$ cat config.mk
export PLATFORM = ihp-sg13g2
export DESIGN_NAME = axis_s_rx
export DESIGN_NICKNAME = d
export VERILOG_FILES = /design/src/rtl/axis_pkg.sv /design/src/rtl/axis_fifo.sv /design/src/rtl/axis_s_rx.sv
export SDC_FILE = /design/constraint.sdc
export NUM_CORES = 1
export LEC_CHECK = 0
export BUFFER_PORTS_ARGS = -buffer_cell sg13g2_buf_2
export CAP_MARGIN = 20
export CORE_MARGIN = 24
export CORE_UTILIZATION = 50
export CTS_BUF_LIST = sg13g2_buf_4 sg13g2_buf_8
export CTS_CLUSTER_DIAMETER = 150
export CTS_CLUSTER_SIZE = 4
export DETAILED_ROUTE_END_ITERATION = 7
export PLACE_DENSITY = 0.77
export SETUP_SLACK_MARGIN = 0.3
export SLEW_MARGIN = 20
export SYNTH_ARGS = -nofsm -noshare
export SYNTH_HDL_FRONTEND = slang
export SYNTH_SLANG_ARGS = --single-unit
$ cat constraint.sdc
create_clock -name s_axis_aclk -period 3.1 [get_ports s_axis_aclk]
set_input_delay 0.155 -clock s_axis_aclk [delete_from_list [all_inputs] [get_ports s_axis_aclk]]
set_output_delay 0.155 -clock s_axis_aclk [all_outputs]
set_load 0.01 [all_outputs]
$ cat src/rtl/axis_pkg.sv
// Shared types and defaults for the AXI-Stream packet receiver.
package axis_pkg;

  typedef enum logic [1:0] {
    IDLE = 2'd0,
    RECV = 2'd1,
    OVF  = 2'd2
  } rx_state_t;

  localparam int DATA_W_DEF = 8;
  localparam int LEN_W      = 8;

  // Next beat count; restart means this beat opens a new packet.
  function automatic logic [LEN_W-1:0] len_inc(input logic [LEN_W-1:0] len,
                                               input logic             restart);
    logic [LEN_W-1:0] base;
    base    = restart ? {LEN_W{1'b0}} : len;
    len_inc = base + {{(LEN_W-1){1'b0}}, 1'b1};
  endfunction

endpackage

$ cat src/rtl/axis_fifo.sv
// First-word-fall-through FIFO: the head entry is visible on o_rd_data while not empty.
module axis_fifo
  import axis_pkg::*;
#(
  parameter int W     = 9,
  parameter int DEPTH = 8
) (
  input  logic                     i_clk,
  input  logic                     i_rst,
  input  logic                     i_wr_en,
  input  logic [W-1:0]             i_wr_data,
  input  logic                     i_rd_en,
  output logic [W-1:0]             o_rd_data,
  output logic                     o_empty,
  output logic                     o_full,
  output logic [$clog2(DEPTH):0]   o_count
);

  localparam int AW = $clog2(DEPTH);

  logic [W-1:0]  r_mem [DEPTH];
  logic [AW-1:0] r_wr_ptr;
  logic [AW-1:0] r_rd_ptr;
  logic [AW:0]   r_count;
  logic          w_wr;
  logic          w_rd;

  assign o_empty   = (r_count == {(AW+1){1'b0}});
  assign o_full    = (r_count == (AW+1)'(DEPTH));
  assign o_count   = r_count;
  assign o_rd_data = o_empty ? {W{1'b0}} : r_mem[r_rd_ptr];

  // A full FIFO refuses writes even when a pop happens in the same cycle.
  assign w_wr = i_wr_en && !o_full;
  assign w_rd = i_rd_en && !o_empty;

  always_ff @(posedge i_clk) begin
    if (w_wr) begin
      r_mem[r_wr_ptr] <= i_wr_data;
    end
  end

  always_ff @(posedge i_clk or posedge i_rst) begin
    if (i_rst) begin
      r_wr_ptr <= {AW{1'b0}};
      r_rd_ptr <= {AW{1'b0}};
      r_count  <= {(AW+1){1'b0}};
    end else begin
      if (w_wr) begin
        r_wr_ptr <= r_wr_ptr + {{(AW-1){1'b0}}, 1'b1};
      end
      if (w_rd) begin
        r_rd_ptr <= r_rd_ptr + {{(AW-1){1'b0}}, 1'b1};
      end
      case ({w_wr, w_rd})
        2'b10:   r_count <= r_count + {{AW{1'b0}}, 1'b1};
        2'b01:   r_count <= r_count - {{AW{1'b0}}, 1'b1};
        default: r_count <= r_count;
      endcase
    end
  end

endmodule

$ cat src/rtl/axis_s_rx.sv
// AXI-Stream slave: frames beats into packets, buffers them in a FWFT FIFO and
// reports length, modulo sum and overlength error per completed packet.
module axis_s_rx
  import axis_pkg::*;
#(
  parameter int DATA_W  = DATA_W_DEF,
  parameter int DEPTH   = 8,
  parameter int MAX_LEN = 16
) (
  input  logic                     s_axis_aclk,
  input  logic                     s_axis_areset,
  input  logic                     s_axis_tvalid,
  input  logic [DATA_W-1:0]        s_axis_tdata,
  input  logic                     s_axis_tlast,
  output logic                     s_axis_tready,
  input  logic                     rd_en,
  output logic [DATA_W-1:0]        dout,
  output logic                     dout_last,
  output logic                     empty,
  output logic                     full,
  output logic [$clog2(DEPTH):0]   count,
  output logic                     pkt_done,
  output logic [7:0]               pkt_len,
  output logic [DATA_W-1:0]        pkt_sum,
  output logic                     pkt_err
);

  rx_state_t         r_state;
  rx_state_t         w_next;
  logic              w_ready;
  logic              w_acc;
  logic              w_store;
  logic              w_restart;
  logic              w_hit_max;
  logic              w_tlast_eff;
  logic              w_complete;
  logic [LEN_W-1:0]  w_len_new;
  logic [DATA_W-1:0] w_sum_new;
  logic [LEN_W-1:0]  r_len;
  logic [DATA_W-1:0] r_sum;
  logic              r_pkt_done;
  logic [7:0]        r_pkt_len;
  logic [DATA_W-1:0] r_pkt_sum;
  logic              r_pkt_err;
  logic [DATA_W:0]   w_rd_data;

  always_ff @(posedge s_axis_aclk or posedge s_axis_areset) begin
    if (s_axis_areset) begin
      r_state <= IDLE;
    end else begin
      r_state <= w_next;
    end
  end

  always_comb begin
    w_next = r_state;
    case (r_state)
      IDLE, RECV: begin
        if (w_acc) begin
          if (s_axis_tlast) begin
            w_next = IDLE;
          end else if (w_hit_max) begin
            w_next = OVF;
          end else begin
            w_next = RECV;
          end
        end else begin
          w_next = r_state;
        end
      end
      OVF: begin
        if (w_acc && s_axis_tlast) begin
          w_next = IDLE;
        end else begin
          w_next = OVF;
        end
      end
      default: w_next = IDLE;
    endcase
  end

  // While discarding an overlength tail the master is never stalled.
  always_comb begin
    w_ready = 1'b0;
    case (r_state)
      IDLE, RECV: w_ready = !full;
      OVF:        w_ready = 1'b1;
      default:    w_ready = 1'b0;
    endcase
  end

  assign s_axis_tready = w_ready && !s_axis_areset;
  assign w_acc         = s_axis_tvalid && s_axis_tready;
  assign w_store       = w_acc && (r_state != OVF);
  assign w_complete    = w_acc && s_axis_tlast;
  assign w_restart     = (r_state == IDLE);
  assign w_len_new     = len_inc(r_len, w_restart);
  assign w_sum_new     = (w_restart ? {DATA_W{1'b0}} : r_sum) + s_axis_tdata;
  assign w_hit_max     = (w_len_new == LEN_W'(MAX_LEN));
  assign w_tlast_eff   = s_axis_tlast || w_hit_max;

  always_ff @(posedge s_axis_aclk or posedge s_axis_areset) begin
    if (s_axis_areset) begin
      r_len      <= {LEN_W{1'b0}};
      r_sum      <= {DATA_W{1'b0}};
      r_pkt_done <= 1'b0;
      r_pkt_len  <= 8'd0;
      r_pkt_sum  <= {DATA_W{1'b0}};
      r_pkt_err  <= 1'b0;
    end else begin
      r_pkt_done <= w_complete;
      if (w_store) begin
        r_len <= w_len_new;
        r_sum <= w_sum_new;
      end
      // An overlength packet reports the truncated totals frozen at entry to OVF.
      if (w_complete) begin
        if (r_state == OVF) begin
          r_pkt_len <= r_len;
          r_pkt_sum <= r_sum;
          r_pkt_err <= 1'b1;
        end else begin
          r_pkt_len <= w_len_new;
          r_pkt_sum <= w_sum_new;
          r_pkt_err <= 1'b0;
        end
      end
    end
  end

  axis_fifo #(
    .W     (DATA_W + 1),
    .DEPTH (DEPTH)
  ) u_fifo (
    .i_clk     (s_axis_aclk),
    .i_rst     (s_axis_areset),
    .i_wr_en   (w_store),
    .i_wr_data ({w_tlast_eff, s_axis_tdata}),
    .i_rd_en   (rd_en),
    .o_rd_data (w_rd_data),
    .o_empty   (empty),
    .o_full    (full),
    .o_count   (count)
  );

  assign dout      = w_rd_data[DATA_W-1:0];
  assign dout_last = w_rd_data[DATA_W];
  assign pkt_done  = r_pkt_done;
  assign pkt_len   = r_pkt_len;
  assign pkt_sum   = r_pkt_sum;
  assign pkt_err   = r_pkt_err;

endmodule

==> results.cfg <==
[cells_and_area]
fillers = 1112
syn2layout_area_growth_pct = 18.0
post-route-cell-area_um2 = 13300
final_common_cell = dfrbpq_1
fin_cells = 774
drive_gt1_frac = 0.128
mostFrequentLayoutCells = dfrbpq_1 (118), tiehi (72), mux2_1 (65)
n_antenna_cell = 0
nets = 779
multiInputGateArea_um2 = 4850
seqCellArea_um2 = 5780
utilization = 0.603

[place]
hpwlAfterDp_mm = 16.0
io_buffer_count = 46
placed_cells = 715
placed_cell_area_um2 = 12100
gp_congestion = 0.490

[detailed_routing]
drt.antenna.violating_nets = 0
first_pass_iters = 4
wirelength_mm = 21.7
drc = 0
viasPerCell = 6.37
wire_per_inst_um = 28.0
wl_metal2_mm = 11.9
dr.first_iter.drc_count = 248
wl_metal4_um = 877
routed-wl-metal3_mm = 8.92
vias = 4934

[floorplan]
taps = 0
coreArea_um2 = 22100
die-width_um = 198
die_h_um = 198
initial_utilization = 0.511
row_count = 39
ios = 47
die_area_um2 = 39300

[critical_path]
rrSetupSlack_ns = 1.33
critical_path_required_ns = 2.94
cp_max_fo = 8
critPathCaptureType = output pin
arrival_ns = 1.62
cp-startpoint = u_fifo.r_rd_ptr[0]$_DFFE_PP0P_
start_kind = flop
r2r_cells = 9
crit_path_end = dout[5]
reg2reg_from = u_fifo.o_count[0]$_DFFE_PP0P_
reg2reg_to = pkt_err$_DFFE_PP0P_
crit_type = reg2out

[synth]
ys_ff_latch = 118
syn_inst = 603
syn_area_per_cell_um2 = 18.7
seq_area_frac_synth = 0.513
synth_warnings = 1
ys.flop_type = dfrbpq_1
netlist_area_um2 = 11300
ys_types = 34

[worst_hold_path]
min_path_type = in2reg
hold_depth = 3

[cts]
cts_resized = 0
cts_setup_buffers = 0
clkSlewWorstSetupHoldPaths_ns = 0.02
cts_max_path_buffers = 3
holdBufCountCts = 0
clock-sinks = 118
cts_tree = done
htreeDepth = 5
worstSkewPairLatency_ns = 0.30
cts_made_buffers = 49
cts_root_buffer = buf_8

[pwr]
power.internal_mw = 4.85
leakage_nw = 639
p_sw_frac = 0.235
power_frac_comb = 0.232
p_clk_frac = 0.268
power_density_nw_per_um2 = 476
peakVddDrop_uv = 7260
p_sw_mw = 1.49
p_seq_frac = 0.500

[run]
timing.max_cap.violations = 0

[timing]
fin_hold_ws_ns = 0.0829
layout_min_cycle_time_ns = 1.77
worst_pin_slew_ns = 0.656
drv_fanout = 1
slew-limit-headroom = 0.738
fmax_mhz = 564
finalCritPeriodShare = 0.571
report.final.slew_viol_count = 0
setup_viol = 0
hold_viol_final = 0
finalSetupTns_ns = 0
fin_skew_ns = 0.00711
rsz0062_at_grt = false

[global_route]
grt_pass1_wl_mm = 34.5
grt_pass1_vias = 4968
track_usage = 0.0760
grt_max_degree = 17
antenna_found_initial = 0
globalRouteOverflowTotal = 0

[outcome]
violations = max-fanout violations
status = finished with violations
==> routing by layer <==
layer	global-route usage	part of all wire	up-vias
Metal5	0	0	-
Metal3	0.113	0.41	159
Metal4	0.000567	0.040	0
Metal1	-	-	2487
Metal2	0.200	0.55	2288
==> cells in the mapped netlist (16+ instances only) <==
cell | n | area, µm²
nor3_1 | 17 | 154
mux2_1 | 65 | 1180
nor2_1 | 37 | 269
nand2_1 | 56 | 406
dfrbpq_1 | 118 | 5780
buf_1 | 44 | 319
nand3_1 | 19 | 172
o21ai_1 | 61 | 553
inv_1 | 17 | 92.5
nand2b_1 | 16 | 145
a21oi_1 | 31 | 281
mux4_1 | 18 | 686
==> critical path, cell delays in order, from the launching register on <==
cell and delay [ns]:
dfrbpq_1 0.32, buf_1 0.41, mux4_1 0.33, nand2_1 0.05
a21oi_1 0.09, buf_2 0.11
==> worst min path at each step <==
stage	from	end	slack, ns
6_report	s_axis_tdata[0]	r_sum[0]$_DFFE_PP0P_	0.08
5_1_grt	s_axis_tdata[0]	r_sum[0]$_DFFE_PP0P_	0.06
4_1_cts	s_axis_tdata[0]	r_sum[0]$_DFFE_PP0P_	0.06
3_5_place_dp	u_fifo.r_mem[7][0]$_DFFE_PP_	u_fifo.r_mem[7][0]$_DFFE_PP_	0.28
3_3_place_gp	pkt_sum[2]$_DFFE_PP0P_	pkt_sum[2]$_DFFE_PP0P_	0.27
2_1_floorplan	u_fifo.r_mem[1][0]$_DFFE_PP_	u_fifo.r_mem[1][0]$_DFFE_PP_	0.26
==> per-stage QoR <==
step	setup slack, ns	total power, mW
6_report	1.33	6.34
5_1_grt	1.13	6.62
4_1_cts	1.31	6.35
3_5_place_dp	1.33	4.64
3_3_place_gp	1.42	4.56
2_1_floorplan	1.60	4.21
==> state kept, by name (all words and copies together), names as in the netlist <==
| name | cells |
|---|---|
| u_fifo.r_mem | 72 |
| r_len | 8 |
| pkt_sum | 8 |
| r_sum | 8 |
| r_state | 2 |
| pkt_len | 8 |
| u_fifo.r_wr_ptr | 3 |
| pkt_err | 1 |
| u_fifo.r_rd_ptr | 3 |
| pkt_done | 1 |
| u_fifo.o_count | 4 |
==> cells by family (layout without fill, tap and decap cells) <==
group,Yosys count,count (layout),synth area share
buf+inv,81,181,0.0560
compound gates,121,121,0.106
other cells,1,72,0.000644
flops,118,118,0.513
mux,83,83,0.165
xor+xnor,16,16,0.0206
simple gates,183,183,0.138
==> final cells by class <==
type / count / share of cell area
flip-flops and latches: 118 / 0.434
tie cells: 72 / 0.0393
clock buffers: 49 / 0.0869
clock inverters: 10 / 0.00409
inverters: 18 / 0.00750
repair buffers: 104 / 0.0630
multi-input cells: 403 / 0.365
==> power groups by stage <==
stage / Sequential (mW) / Combinational [mW] / Clock, mW
floorplan: 3.03 / 1.18 / 0
global placement: 3.15 / 1.41 / 0
detailed placement: 3.18 / 1.46 / 0
CTS: 3.17 / 1.48 / 1.71
global route: 3.22 / 1.61 / 1.79
finish: 3.17 / 1.47 / 1.70
(Power assumes the default switching activity.)
